## src/rtl/mem_arbiter.sv

```systemverilog
// mem_arbiter: shares the single physical memory port between the LC-3b
// instruction cache and data cache, round-robin on simultaneous misses.
module mem_arbiter #(
  parameter int ADDR_W = 16,
  parameter int LINE_W = 128
) (
  input  logic              clk,
  input  logic              reset,
  input  logic              i_read,
  input  logic [ADDR_W-1:0] i_address,
  output logic [LINE_W-1:0] i_rdata,
  output logic              i_resp,
  input  logic              d_read,
  input  logic              d_write,
  input  logic [ADDR_W-1:0] d_address,
  input  logic [LINE_W-1:0] d_wdata,
  output logic [LINE_W-1:0] d_rdata,
  output logic              d_resp,
  output logic              pmem_read,
  output logic              pmem_write,
  output logic [ADDR_W-1:0] pmem_address,
  output logic [LINE_W-1:0] pmem_wdata,
  input  logic [LINE_W-1:0] pmem_rdata,
  input  logic              pmem_resp
);

  typedef enum logic [1:0] {
    IDLE,
    SERVE_I,
    SERVE_D
  } state_t;

  typedef enum logic {
    GRANT_I,
    GRANT_D
  } grant_t;

  state_t            state;
  grant_t            last_grant;
  logic              op_read;
  logic              op_write;
  logic [ADDR_W-1:0] addr_q;
  logic [LINE_W-1:0] wdata_q;

  logic i_req;
  logic d_req;
  logic pick_d;

  assign i_req = i_read;
  assign d_req = d_read | d_write;

  // On a tie the client that was not served last wins; last_grant resets to I
  // so the very first tie goes to the data cache.
  assign pick_d = d_req && (!i_req || (last_grant == GRANT_I));

  // The strobes are cleared on the completion edge, so the IDLE cycle that
  // follows every transaction never drives memory.
  always_ff @(posedge clk) begin
    if (reset) begin
      state      <= IDLE;
      last_grant <= GRANT_I;
      op_read    <= 1'b0;
      op_write   <= 1'b0;
      addr_q     <= '0;
      wdata_q    <= '0;
    end else begin
      case (state)
        IDLE: begin
          if (i_req || d_req) begin
            if (pick_d) begin
              state      <= SERVE_D;
              last_grant <= GRANT_D;
              op_read    <= d_read;
              op_write   <= d_write;
              addr_q     <= d_address;
              wdata_q    <= d_wdata;
            end else begin
              state      <= SERVE_I;
              last_grant <= GRANT_I;
              op_read    <= 1'b1;
              op_write   <= 1'b0;
              addr_q     <= i_address;
            end
          end
        end
        SERVE_I, SERVE_D: begin
          if (pmem_resp) begin
            state    <= IDLE;
            op_read  <= 1'b0;
            op_write <= 1'b0;
          end
        end
        default: begin
          state    <= IDLE;
          op_read  <= 1'b0;
          op_write <= 1'b0;
        end
      endcase
    end
  end

  assign pmem_read    = op_read;
  assign pmem_write   = op_write;
  assign pmem_address = addr_q;
  assign pmem_wdata   = wdata_q;

  // Completion is forwarded only to the owner and never while reset abandons
  // the transaction.
  assign i_resp  = pmem_resp && !reset && (state == SERVE_I);
  assign d_resp  = pmem_resp && !reset && (state == SERVE_D);
  assign i_rdata = pmem_rdata;
  assign d_rdata = pmem_rdata;

endmodule

```

## config.mk

```make
export PLATFORM = ihp-sg13g2
export DESIGN_NAME = mem_arbiter
export DESIGN_NICKNAME = d
export VERILOG_FILES = /design/src/rtl/mem_arbiter.sv
export SDC_FILE = /design/constraint.sdc
export NUM_CORES = 1
export LEC_CHECK = 0
export BUFFER_PORTS_ARGS = -buffer_cell sg13g2_buf_2
export CELL_PAD_IN_SITES_DETAIL_PLACEMENT = 1
export CELL_PAD_IN_SITES_GLOBAL_PLACEMENT = 1
export CORE_MARGIN = 20
export CORE_UTILIZATION = 31
export CTS_CLUSTER_DIAMETER = 50
export CTS_CLUSTER_SIZE = 5
export DETAILED_ROUTE_END_ITERATION = 6
export GPL_TIMING_DRIVEN = 0
export PLACE_DENSITY_LB_ADDON = 0.1
export SLEW_MARGIN = 10
export SYNTH_ARGS = -nofsm -noshare
export SYNTH_HDL_FRONTEND = slang
export SYNTH_SLANG_ARGS = --single-unit
```

## constraint.sdc

```tcl
create_clock -name clk -period 1.6 [get_ports clk]
set_input_delay 0.08 -clock clk [delete_from_list [all_inputs] [get_ports clk]]
set_output_delay 0.08 -clock clk [all_outputs]
set_load 0.03 [all_outputs]
```

* Word level (Yosys, flattened, before mapping)
Index checks and enable logic that the tools add are counted.
Cells by class: add/sub/neg operators 0, multiply operators 0, divide/modulo/power cells 0, $lt $le $gt $ge 0, equal/unequal tests 4, shifts and indexed selects 0, muxes and demuxes 13, bitwise gates (word level) 2, reductions and logical operators 13
Operators with widths (count):
- 2-to-1 mux 16 bit | 1
- 2-to-1 mux 1 bit | 6
- 2-to-1 mux 2 bit | 3
- logical AND 1 bit | 4
- inequality test 2 bit, second input constant | 2
- case mux 1 bit (2 select lines) | 2
- case mux 2 bit (2 select lines) | 1
- AND reduction 2 bit | 2
- AND reduction 3 bit | 1
- == test 2 x 1 -> 1 bit, second input constant | 1
- == test 2 bit, second input constant | 1
- zero test 1 bit | 2
- zero test 2 bit | 1
- logical OR 1 bit | 2
- OR reduction 2 bit | 1
- inverter 1 bit | 1
- bitwise OR 1 bit | 1
Storage, ports and cells: flip-flop bits (word level) 149, latch bits 0, RAM bits 0, ROM bits 0, input bits 294, output and inout port bits 404, word-level logic and storage cells 38, memories kept 0

* Longest topological paths before layout
Gate-level depths: netlist of run 1.
depth in word-level cells 6, gate-level depth with buffers 8, depth with buffers taken out 4

* Worst setup path before layout of run 1
No wires, ideal clock.
kind register to register, from reg last_grant, to reg wdata_q[106], in the netlist pmem_wdata[106], setup time 0.126 ns, data arrival time 0.825 ns, required time 1.474 ns, slack 0.648 ns, cell stages (with the launch flop) 7, path buffers 2, period minus slack after synthesis 0.952 ns, cells stage by stage dfrbpq_1 > and2_1 > nor4_2 > buf_4 > buf_8 > nand2_1 > a21oi_1
On the way: word-level cells in the longest chain between the ends 4
RTL lines:
- start, declared | RTL line 39 | grant_t last_grant;
- start signal, assigned | RTL line 61 | last_grant <= GRANT_I;
- start signal, assigned | RTL line 72 | last_grant <= GRANT_D;
- start signal, assigned | RTL line 79 | last_grant <= GRANT_I;
- inverter 1 bit | RTL line 54 | assign pick_d = d_req && (!i_req || (last_grant == GRANT_I));
- logical OR 1 bit | RTL line 54
- logical AND 1 bit | RTL line 54
- AND reduction 3 bit (no line)
- end signal, assigned | RTL line 76 | wdata_q <= d_wdata;
- end, declared | RTL line 43 | logic [LINE_W-1:0] wdata_q;
No other way between the ends. A chain may end at the register's enable or synchronous reset.

* Worst setup path in the final report of run 1
from reg state[0], to reg addr_q[0], in the netlist pmem_address[0]
On the way: word-level cells in the longest chain between the ends 2
RTL lines:
- start, declared | RTL line 38 | state_t state;
- start signal, assigned | RTL line 60 | state <= IDLE;
- start signal, assigned | RTL line 71 | state <= SERVE_D;
- start signal, assigned | RTL line 78 | state <= SERVE_I;
- zero test 2 bit | RTL line 67 | case (state)
- AND reduction 2 bit (no line)
- end signal, assigned | RTL line 75 | addr_q <= d_address;
- end signal, assigned | RTL line 82 | addr_q <= i_address;
- end, declared | RTL line 42 | logic [ADDR_W-1:0] addr_q;
No other way between the ends.

==> impl_summary.log, run 1 <==
INFO  metric worst_setup_hold_path_clk_slew = 0.03 ns
INFO  metric hold_viol = 0
INFO  metric die_height = 252 um
INFO  metric violations = fanout limit
INFO  metric critical_path.cell_chain = buf_2 -> nor2_2 -> o21ai_1 -> buf_2 -> buf_4 -> buf_2 -> a221oi_1 -> dlygate4sd3_1
INFO  metric global_route.usage.total = 13.0%
INFO  metric power.ir.vdd_worst = 22.8 mV
INFO  metric die-width = 252 um
INFO  metric num_io_pins = 698
INFO  metric routed_wl = 65.0 mm
INFO  metric mean_instance_size_in_the_synthesized_netlist = 14.7 um2
INFO  metric p_sw = 3220 uW
INFO  metric detail_route.iter0.violations = 417
INFO  metric overflow = 0
INFO  metric proportion_of_layout_cells_with_a_drive_suffix_above_1 = 34.9%
INFO  metric worst-path-max-fanout = 8
INFO  metric cts_tree = built
INFO  metric antenna_cells_inserted = 0
INFO  metric tritoncts.num_buffers = 49
INFO  metric power_frac_clock = 33.5%
INFO  metric layout.cells.most_common = buf_2
INFO  metric synth.yosys.seq_area_share = 52.6%
INFO  metric n_fill_cell = 3111
INFO  metric fmax = 659 MHz
INFO  metric seq_cells_post_synth = 149
INFO  metric cp_slowest_stage_delay = 0.41 ns
INFO  metric register_area = 7300 um2
INFO  metric drv_fanout = 1
INFO  metric power_density = 523 nW/um2
INFO  metric criticalPathCategory = flip-flop to flip-flop
INFO  metric worst_slew_pin_slew = 0.253 ns
INFO  metric p_leak = 1.20 uW
INFO  metric placed_cells_incl_taps = 1715
INFO  metric clk-insertion-delay-late = 0.37 ns
INFO  metric routedWlPerCell = 33.4 um
INFO  metric first_global_vias = 10.0k
INFO  metric placementRows = 55
INFO  metric comb_power_share = 22.8%
INFO  metric worst_hold_slack = 0.0284 ns
INFO  metric drtAntennaViolNets = 0
INFO  metric core = 43900 um2
INFO  metric max_slew_margin = 89.9%
INFO  metric multi_input_comb_area = 3880 um2
INFO  metric cts.sinks = 149
INFO  metric crit_path_end_kind = flip-flop
INFO  metric mostFrequentLayoutCells = buf_2, buf_1, nand2_1
INFO  metric post-place-ws = -0.251 ns
INFO  metric vias = 9420
INFO  metric cp_data_arrival_time = 1.77 ns
INFO  metric finalCritPeriodShare = 94.9%
INFO  metric maxCapViolations = 0
INFO  metric setup.worst_path.start_class = flip-flop
INFO  metric replace_congestion = 0.591
INFO  metric yosysUniqueCellTypes = 24
INFO  metric drc_violations = 0
INFO  metric cp_top_family = buffers and inverters
INFO  metric detail_route.vias_per_cell = 4.84
INFO  metric crit_buf_inv = 5
INFO  metric synth-warning-count = 1
INFO  metric cts-root-to-sink-buffers = 3
INFO  metric hpwlAfterDp = 51.2 mm
INFO  metric fin_nets = 2230
INFO  metric timing_max_transition_violations_final = 0
INFO  metric htree_num_levels = 5
INFO  metric area.growth.synth_to_final = 78.7%
INFO  metric crit_path_frequent_cell = buf_2
INFO  metric dr.pass1.iters = 4
INFO  metric grt_antenna_before_repair = 0
INFO  metric metal4_wirelength = 1.80 mm
INFO  metric wl_metal2 = 36.0 mm
INFO  metric regToRegSetupSlack = 0.08 ns
INFO  metric power_report.internal_total = 9750 uW
INFO  metric finish.cell_count_without_fillers = 1945
INFO  metric synth_area = 13900 um2
INFO  metric grt_max_degree = 17
INFO  metric tapCellCount = 0
INFO  metric metal3RoutedLength = 27.2 mm
INFO  metric clock-skew-final = 0.00519 ns
INFO  metric initial_utilization = 31.6%
INFO  metric hold_path.class = input pin to flip-flop
INFO  metric finalWorstSetupSlack = 0.0820 ns
INFO  metric die_area = 63300 um2
INFO  metric crit_required = 1.85 ns
INFO  metric setup_violations = 0
INFO  metric outcome = complete, but fails checks
INFO  metric global_route_wire_length_before_repair = 88.9 mm
INFO  metric worst_path_max_delay_cell = dlygate4sd3_1
INFO  metric power.sequential.fraction = 43.6%
INFO  metric totalNegativeSetupSlack = 0 ns
INFO  metric clockRootBuffer = buf_8
INFO  metric postSynthCellCount = 947
INFO  metric numPortBuffers = 568
INFO  metric final_util = 56.5%
INFO  metric layout_min_cycle_time = 1.52 ns
INFO  metric dominant_register_cell_in_the_synthesized_netlist = dfrbpq_1
INFO  metric switching_share = 24.9%
-- cell families after synthesis --
family                 Yosys count  share of synthesized area (%)
AND/OR/NAND/NOR                297                           16.2
AO/OA/AOI/OAI                  170                           11.7
other                            1                         0.0523
buffers and inverters          330                           19.5
flip-flops                     149                           52.6
-- worst min-delay path: cells and delay by family --
| kind | cells | cell delay [ns] |
|---|---|---|
| and+or+nand+nor | 1 | 0.07 |
| AOI/OAI and AO/OA | 2 | 0.12 |
| buffers and inverters | 1 | 0.09 |
-- cell usage after synthesis, types with 3 or more instances --
| cell | number | area [um2] |
|---|---|---|
| a21oi_1 | 150 | 1360 |
| a221oi_1 | 15 | 218 |
| buf_1 | 275 | 2000 |
| buf_2 | 9 | 81.6 |
| buf_4 | 16 | 232 |
| buf_8 | 13 | 307 |
| dfrbpq_1 | 149 | 7300 |
| inv_1 | 17 | 92.5 |
| nand2_1 | 260 | 1890 |
| nand2b_1 | 3 | 27.2 |
| nand3_1 | 19 | 172 |
| nor2b_1 | 4 | 36.3 |
| nor3_1 | 3 | 27.2 |
| o21ai_1 | 4 | 36.3 |
-- metal layers --
layer / up-vias / GRT usage (%) / part of all wire, %
Metal1: 4757 / - / -
Metal2: 4485 / 33.1 / 55
Metal3: 176 / 19.6 / 42
Metal4: 2 / 0.602 / 2.8
Metal5: - / 0 / 0.031
-- timing repair --
action                                  CTS  global route
resized for setup                         9            13
hold buffers                            163             1
endpoints found under the setup margin   81            85
hold endpoints to repair                148             1
pin swaps                                 1             3
setup buffers                             2             5
-- sequential cells by signal (all words and copies together) (netlist names) --
name and count:
state 2, pmem_write 1, pmem_address 16, pmem_read 1, pmem_wdata 128, last_grant 1
-- stage by stage --
stage / total power, uW / instance area (um2)
after floorplan: 7190 / 15000
after global placement: 8180 / 20100
after detailed placement: 8310 / 20500
after CTS: 13000 / 24800
after global routing: 13400 / 24800
final: 13000 / 24800
-- worst paths after layout --
| path | from | end | depth (start not counted) |
|---|---|---|---|
| setup / recovery | state[0]$_SDFFE_PP0P_ | pmem_address[0]$_SDFFE_PP0P_ | 8 |
| hold / removal | i_read | pmem_read$_SDFFE_PP0P_ | 4 |
| setup reg to reg | state[0]$_SDFFE_PP0P_ | pmem_address[0]$_SDFFE_PP0P_ | 8 |
| hold reg to reg | pmem_wdata[96]$_SDFFE_PP0P_ | pmem_wdata[96]$_SDFFE_PP0P_ | 2 |
-- power groups by stage --
stage	Clock (uW)	Sequential (uW)	Combinational, uW
after floorplan	0	6020	1180
after global placement	0	5680	2500
after detailed placement	0	5700	2620
after CTS	4400	5660	2920
after global routing	4580	5690	3170
final	4350	5660	2960
-- layout make-up --
class | count | area share, %
multi-input combinational | 467 | 15.6
timing repair buffer | 790 | 33.4
tie | 149 | 4.36
clock inverter | 11 | 0.241
inverter | 17 | 0.373
clock buffer | 49 | 6.06
buffer | 313 | 10.5
sequential | 149 | 29.4
Note: power is estimated with default switching activity, not from simulation.
==> run 2, diff against run 1 <==
--- a/config.mk
+++ b/config.mk
@@ -13,7 +13,6 @@
 export CTS_CLUSTER_DIAMETER = 50
 export CTS_CLUSTER_SIZE = 5
 export DETAILED_ROUTE_END_ITERATION = 6
-export GPL_TIMING_DRIVEN = 0
 export PLACE_DENSITY_LB_ADDON = 0.1
 export SLEW_MARGIN = 10
 export SYNTH_ARGS = -nofsm -noshare
==> run 2 against run 1 <==
Sequential cell count stayed put. Non-clock buffer count is 523 lower. Clock skew is 0.0026 ns higher. Setup slack better by 0.039 ns. Critical path type unchanged. Maximum frequency is 2.6% higher. Clock-buffer cell count stayed put. Utilization is 10 points lower. Clock power hardly changed. Largest cell class is now flip-flops and latches. Cell count is 27% lower. The run still ends with fanout limit unresolved.
==> impl_summary.log, run 2 (synthesized netlist as in run 1, its figures left out) <==
INFO  metric cp_data_arrival_time = 1.73 ns
INFO  metric mostFrequentLayoutCells = buf_2, nand2_1, dlygate4sd3_1
INFO  metric tapCellCount = 0
INFO  metric core = 43900 um2
INFO  metric crit_buf_inv = 3
INFO  metric power_frac_clock = 36.2%
INFO  metric comb_power_share = 16.4%
INFO  metric layout.cells.most_common = buf_2
INFO  metric flip_flop_count_of_the_largest_register_after_layout = 128
INFO  metric violations = fanout limit
INFO  metric detail_route.iter0.violations = 239
INFO  metric power_density = 592 nW/um2
INFO  metric cts_tree = built
INFO  metric rsz0062_at_grt = no
INFO  metric clock-skew-final = 0.00783 ns
INFO  metric outcome = complete, but fails checks
INFO  metric drtAntennaViolNets = 0
INFO  metric timing.critical_path.from = state[0]$_SDFFE_PP0P_
INFO  metric die_height = 252 um
INFO  metric min-delay-start = i_read
INFO  metric crit_required = 1.85 ns
INFO  metric power_report.internal_total = 9340 uW
INFO  metric timing_max_transition_violations_final = 0
INFO  metric drc_violations = 0
INFO  metric replace_congestion = 0.566
INFO  metric numPortBuffers = 313
INFO  metric first_global_vias = 8251
INFO  metric place_area = 15900 um2
INFO  metric global_route_wire_length_before_repair = 64.9 mm
INFO  metric clockRootBuffer = buf_8
INFO  metric totalNegativeSetupSlack = 0 ns
INFO  metric finalCritPeriodShare = 92.4%
INFO  metric max_slew_margin = 90.7%
INFO  metric p_sw = 2630 uW
INFO  metric grt_max_degree = 17
INFO  metric cts-root-to-sink-buffers = 3
INFO  metric criticalPathCategory = flip-flop to flip-flop
INFO  metric routedWlPerCell = 32.3 um
INFO  metric p_leak = 1.51 uW
INFO  metric antenna_cells_inserted = 0
INFO  metric maxCapViolations = 0
INFO  metric die_area = 63300 um2
INFO  metric layout_min_cycle_time = 1.48 ns
INFO  metric cp_slowest_stage_delay = 0.41 ns
INFO  metric dr.pass1.iters = 4
INFO  metric grt_antenna_before_repair = 0
INFO  metric num_io_pins = 698
INFO  metric area.growth.synth_to_final = 45.6%
INFO  metric overflow = 0
INFO  metric post-route-cell-area = 20200 um2
INFO  metric hold_viol = 0
INFO  metric setup_violations = 0
INFO  metric drv_fanout = 1
INFO  metric worst_path_max_delay_cell = dlygate4sd3_1
INFO  metric critical_path.cell_chain = nor2_2 -> o21ai_1 -> buf_2 -> buf_1 -> a221oi_1 -> dlygate4sd3_1
INFO  metric cp_top_family = buffers and inverters
INFO  metric die-width = 252 um
INFO  metric cts.sinks = 149
INFO  metric worst-path-max-fanout = 8
INFO  metric detail_route.vias_per_cell = 5.09
INFO  metric hpwlAfterDp = 36.1 mm
INFO  metric power.sequential.fraction = 47.3%
INFO  metric hold_path.class = input pin to flip-flop
INFO  metric htree_num_levels = 5
INFO  metric global_route.usage.total = 9.32%
INFO  metric initial_utilization = 31.6%
INFO  metric vias = 7239
INFO  metric timing.rr.start = state[0]$_SDFFE_PP0P_
INFO  metric placementRows = 55
INFO  metric proportion_of_layout_cells_with_a_drive_suffix_above_1 = 26.8%
INFO  metric worst_setup_hold_path_clk_slew = 0.03 ns
INFO  metric clk-insertion-delay-late = 0.37 ns
INFO  metric fmax = 676 MHz
INFO  metric tritoncts.num_buffers = 49
INFO  metric worst_slew_pin_slew = 0.233 ns
INFO  metric fin_nets = 1707
INFO  metric power.ir.vdd_worst = 15.2 mV
INFO  metric routed_wl = 46.0 mm
INFO  metric switching_share = 22.0%
INFO  metric setup.worst_path.start_class = flip-flop
INFO  metric crit_path_end_kind = flip-flop
-- run 2: worst min-delay path: stages --
cell,delay [ns]
buf_2,0.09
a21oi_1,0.07
nand2b_1,0.08
a21oi_1,0.06
-- run 2: final cells by class --
cell class	count	area [um2]
tie cells	149	1080
fillers	3055	23700
clock buffers	49	1500
multi-input cells	467	3880
clock inverters	11	59.9
flip-flops and latches	149	7300
inverters	17	92.5
repair buffers	580	6310
-- run 2: repair_timing --
action | 4_1_cts | 5_1_grt
endpoints found under the setup margin | 0 | 18
hold buffers | 164 | 0
gates resized for setup | 0 | 4
hold endpoints to repair | 148 | 0
setup buffers | 0 | 7
-- run 2: path summary, 6_finish.rpt --
check / slack (ns) / depth (start not counted) / to
hold / removal: 0.05 / 4 / pmem_read$_SDFFE_PP0P_
setup / recovery: 0.12 / 6 / pmem_address[13]$_SDFFE_PP0P_
hold reg to reg: 0.29 / 2 / pmem_wdata[117]$_SDFFE_PP0P_
setup reg to reg: 0.12 / 6 / pmem_address[13]$_SDFFE_PP0P_
-- run 2: stage by stage --
step	std cells	total power, uW	util [%]	hold slack, ns	setup WS, ns
finish	1422	12000	46.1	0.0496	0.121
global route	1422	12500	46.1	0.0343	0.00565
CTS	1415	12100	45.9	0.0265	0.00320
detailed placement	1191	7390	36.3	0.160	0.0879
global placement	1190	7390	36.2	0.160	0.257
floorplan	1095	7190	-	0.186	0.648
-- run 2: layer usage --
layer   routed length [um]  vias up  global-route usage [%]
Metal3               23200       61                    16.9
Metal4                 388        2                   0.131
Metal1                   -     3714                       -
Metal5                  96        -                  0.0775
Metal2               22300     3462                    20.4
-- run 2: power by group through the flow --
stage | logic [uW] | clock network [uW] | registers, uW
final | 1970 | 4340 | 5670
after global routing | 2170 | 4620 | 5700
after CTS | 1960 | 4440 | 5670
after detailed placement | 1680 | 0 | 5710
after global placement | 1680 | 0 | 5710
after floorplan | 1180 | 0 | 6020
==> run 3, diff against run 2 <==
--- a/config.mk
+++ b/config.mk
@@ -5,6 +5,7 @@
 export SDC_FILE = /design/constraint.sdc
 export NUM_CORES = 1
 export LEC_CHECK = 0
+export ABC_CLOCK_PERIOD_IN_PS = 1600
 export BUFFER_PORTS_ARGS = -buffer_cell sg13g2_buf_2
 export CELL_PAD_IN_SITES_DETAIL_PLACEMENT = 1
 export CELL_PAD_IN_SITES_GLOBAL_PLACEMENT = 1
==> constraint.sdc (replaced) <==
create_clock -name clk -period 1.6 [get_ports clk]
set_input_delay 0.32 -clock clk [delete_from_list [all_inputs] [get_ports clk]]
set_output_delay 0.32 -clock clk [all_outputs]
set_load 0.03 [all_outputs]
==> run 3 against run 2 <==
Largest power group unchanged. Clock skew down 0.0030 ns. Global-route usage is 0.78 points lower. Clock-buffer cell count stayed put. Cell count fell by 13%. Clock power is essentially flat. The run still ends with fanout limit unresolved. Register-to-register slack improved by 0.22 ns.
==> impl_summary.log, run 3 (synthesized netlist as in run 1, its figures left out) <==
INFO  metric global_route_wire_length_before_repair = 58.6 mm
INFO  metric core = 43900 um2
INFO  metric place_area = 16000 um2
INFO  metric cts_post_setup_buffers_inserted = 0
INFO  metric r2r-end = pmem_wdata[45]$_SDFFE_PP0P_
INFO  metric outcome = complete, but fails checks
INFO  metric worst_slew_pin_slew = 0.228 ns
INFO  metric cts_tree = built
INFO  metric grt_antenna_before_repair = 0
INFO  metric min_delay_path_depth = 3
INFO  metric dr.pass1.iters = 4
INFO  metric first_global_vias = 7338
INFO  metric detail_route.vias_per_cell = 5.13
INFO  metric tritoncts.num_buffers = 49
INFO  metric flip_flop_count_of_the_largest_register_after_layout = 128
INFO  metric hpwlAfterDp = 35.7 mm
INFO  metric cts.hold.buffers_added = 0
INFO  metric worst-path-max-fanout = 8
INFO  metric cp_slowest_stage_delay = 0.27 ns
INFO  metric maxCapViolations = 0
INFO  metric n_fill_cell = 3152
INFO  metric layout_min_cycle_time = 1.30 ns
INFO  metric drc_violations = 0
INFO  metric initial_utilization = 31.6%
INFO  metric post-place-ws = 0.106 ns
INFO  metric drtAntennaViolNets = 0
INFO  metric crit_required = 1.28 ns
INFO  metric setup_violations = 0
INFO  metric fin_nets = 1525
INFO  metric min_to = pmem_wdata[67]$_SDFFE_PP0P_
INFO  metric setup.worst_path.start_class = flip-flop
INFO  metric proportion_of_layout_cells_with_a_drive_suffix_above_1 = 30.8%
INFO  metric min-delay-start = d_wdata[67]
INFO  metric die_area = 63300 um2
INFO  metric layout.cells.most_common = buf_2
INFO  metric hold_viol = 0
INFO  metric num_io_pins = 698
INFO  metric ff2ff_path_depth = 7
INFO  metric max_slew_margin = 90.9%
INFO  metric routedWlPerCell = 34.1 um
INFO  metric hold_path.class = input pin to flip-flop
INFO  metric timing.rr.start = last_grant$_SDFFE_PP0P_
INFO  metric post-route-cell-area = 17500 um2
INFO  metric design_power_total = 11700 uW
INFO  metric cp_top_family = flip-flops
INFO  metric worst_path_max_delay_cell = dfrbpq_1
INFO  metric replace_congestion = 0.572
INFO  metric totalNegativeSetupSlack = 0 ns
INFO  metric regToRegSetupSlack = 0.34 ns
INFO  metric cts_resized = 0
INFO  metric clock-skew-final = 0.00480 ns
INFO  metric placementRows = 55
INFO  metric cts.sinks = 149
INFO  metric tapCellCount = 0
INFO  metric overflow = 0
INFO  metric timing_max_transition_violations_final = 0
INFO  metric rsz0062_at_grt = no
INFO  metric finalWorstSetupSlack = 0.303 ns
INFO  metric critical_path.cell_chain = inv_1 -> nor3_1 -> buf_2
INFO  metric antenna_cells_inserted = 0
INFO  metric drv_fanout = 1
INFO  metric violations = fanout limit
INFO  metric p_leak = 1.65 uW
INFO  metric power.ir.vdd_worst = 21.8 mV
INFO  metric numPortBuffers = 313
INFO  metric htree_num_levels = 5
INFO  metric worst_setup_hold_path_clk_slew = 0.03 ns
INFO  metric global_route.usage.total = 8.54%
INFO  metric criticalPathCategory = flip-flop to output port
INFO  metric cp_data_arrival_time = 0.98 ns
INFO  metric detail_route.iter0.violations = 215
INFO  metric crit_buf_inv = 2
INFO  metric clockRootBuffer = buf_8
INFO  metric grt_max_degree = 17
INFO  metric clk-insertion-delay-late = 0.37 ns
INFO  metric die_height = 252 um
INFO  metric power_density = 668 nW/um2
INFO  metric routed_wl = 42.3 mm
INFO  metric crit_path_end_kind = output port
INFO  metric vias = 6366
INFO  metric die-width = 252 um
INFO  metric area.growth.synth_to_final = 26.1%
INFO  metric finalCritPeriodShare = 81.0%
INFO  metric mostFrequentLayoutCells = buf_2, nand2_1, a21oi_1
INFO  metric cts-root-to-sink-buffers = 3
INFO  metric fmax = 771 MHz
==> run 3: routing by layer <==
layer / routed length, um / part of all wire (%) / up-vias / global-route usage [%]
Metal3: 22700 / 54 / 30 / 16.7
Metal2: 19300 / 46 / 2996 / 17.2
Metal4: 169 / 0.40 / 2 / 0.0553
Metal1: - / - / 3338 / -
Metal5: 96 / 0.23 / - / 0.0775
==> run 3: stage by stage <==
step / hold slack (ns) / utilization, % / cells
2_1_floorplan: 0.290 / - / 1095
3_3_place_gp: 0.286 / 36.3 / 1180
3_5_place_dp: 0.290 / 36.3 / 1180
4_1_cts: 0.0869 / 39.9 / 1240
5_1_grt: 0.0772 / 39.9 / 1240
6_report: 0.119 / 39.9 / 1240
==> run 3: how the worst max path moves through the flow <==
stage / start / depth (start not counted) / slack [ns] / end
2_1_floorplan: reset / 3 / 0.46 / d_resp
3_3_place_gp: i_read / 8 / 0.15 / pmem_wdata[90]$_SDFFE_PP0P_
3_5_place_dp: i_read / 8 / 0.11 / pmem_wdata[45]$_SDFFE_PP0P_
4_1_cts: state[0]$_SDFFE_PP0P_ / 3 / 0.26 / i_resp
5_1_grt: state[0]$_SDFFE_PP0P_ / 3 / 0.18 / i_resp
6_report: state[0]$_SDFFE_PP0P_ / 3 / 0.30 / i_resp
==> run 3: worst min-delay path: cells and delay by family <==
family	cells	cell delay (ns)
simple gates	1	0.03
buf+inv	1	0.06
compound gates	1	0.05
==> run 3: area by class of cell <==
| type | count | area, um2 | area share [%] |
|---|---|---|---|
| clock inverters | 11 | 59.9 | 0.342 |
| repair buffers | 398 | 3610 | 20.6 |
| clock buffers | 49 | 1500 | 8.59 |
| flip-flops and latches | 149 | 7300 | 41.7 |
| tie cells | 149 | 1080 | 6.17 |
| multi-input cells | 467 | 3870 | 22.1 |
| inverters | 17 | 92.5 | 0.528 |
==> run 3: where the power goes <==
| part | switching, uW | internal, uW | total (uW) |
|---|---|---|---|
| Clock | 1350 | 2980 | 4340 |
| Sequential | 127 | 5540 | 5660 |
| Combinational | 1080 | 614 | 1700 |
| Total | 2560 | 9130 | 11700 |
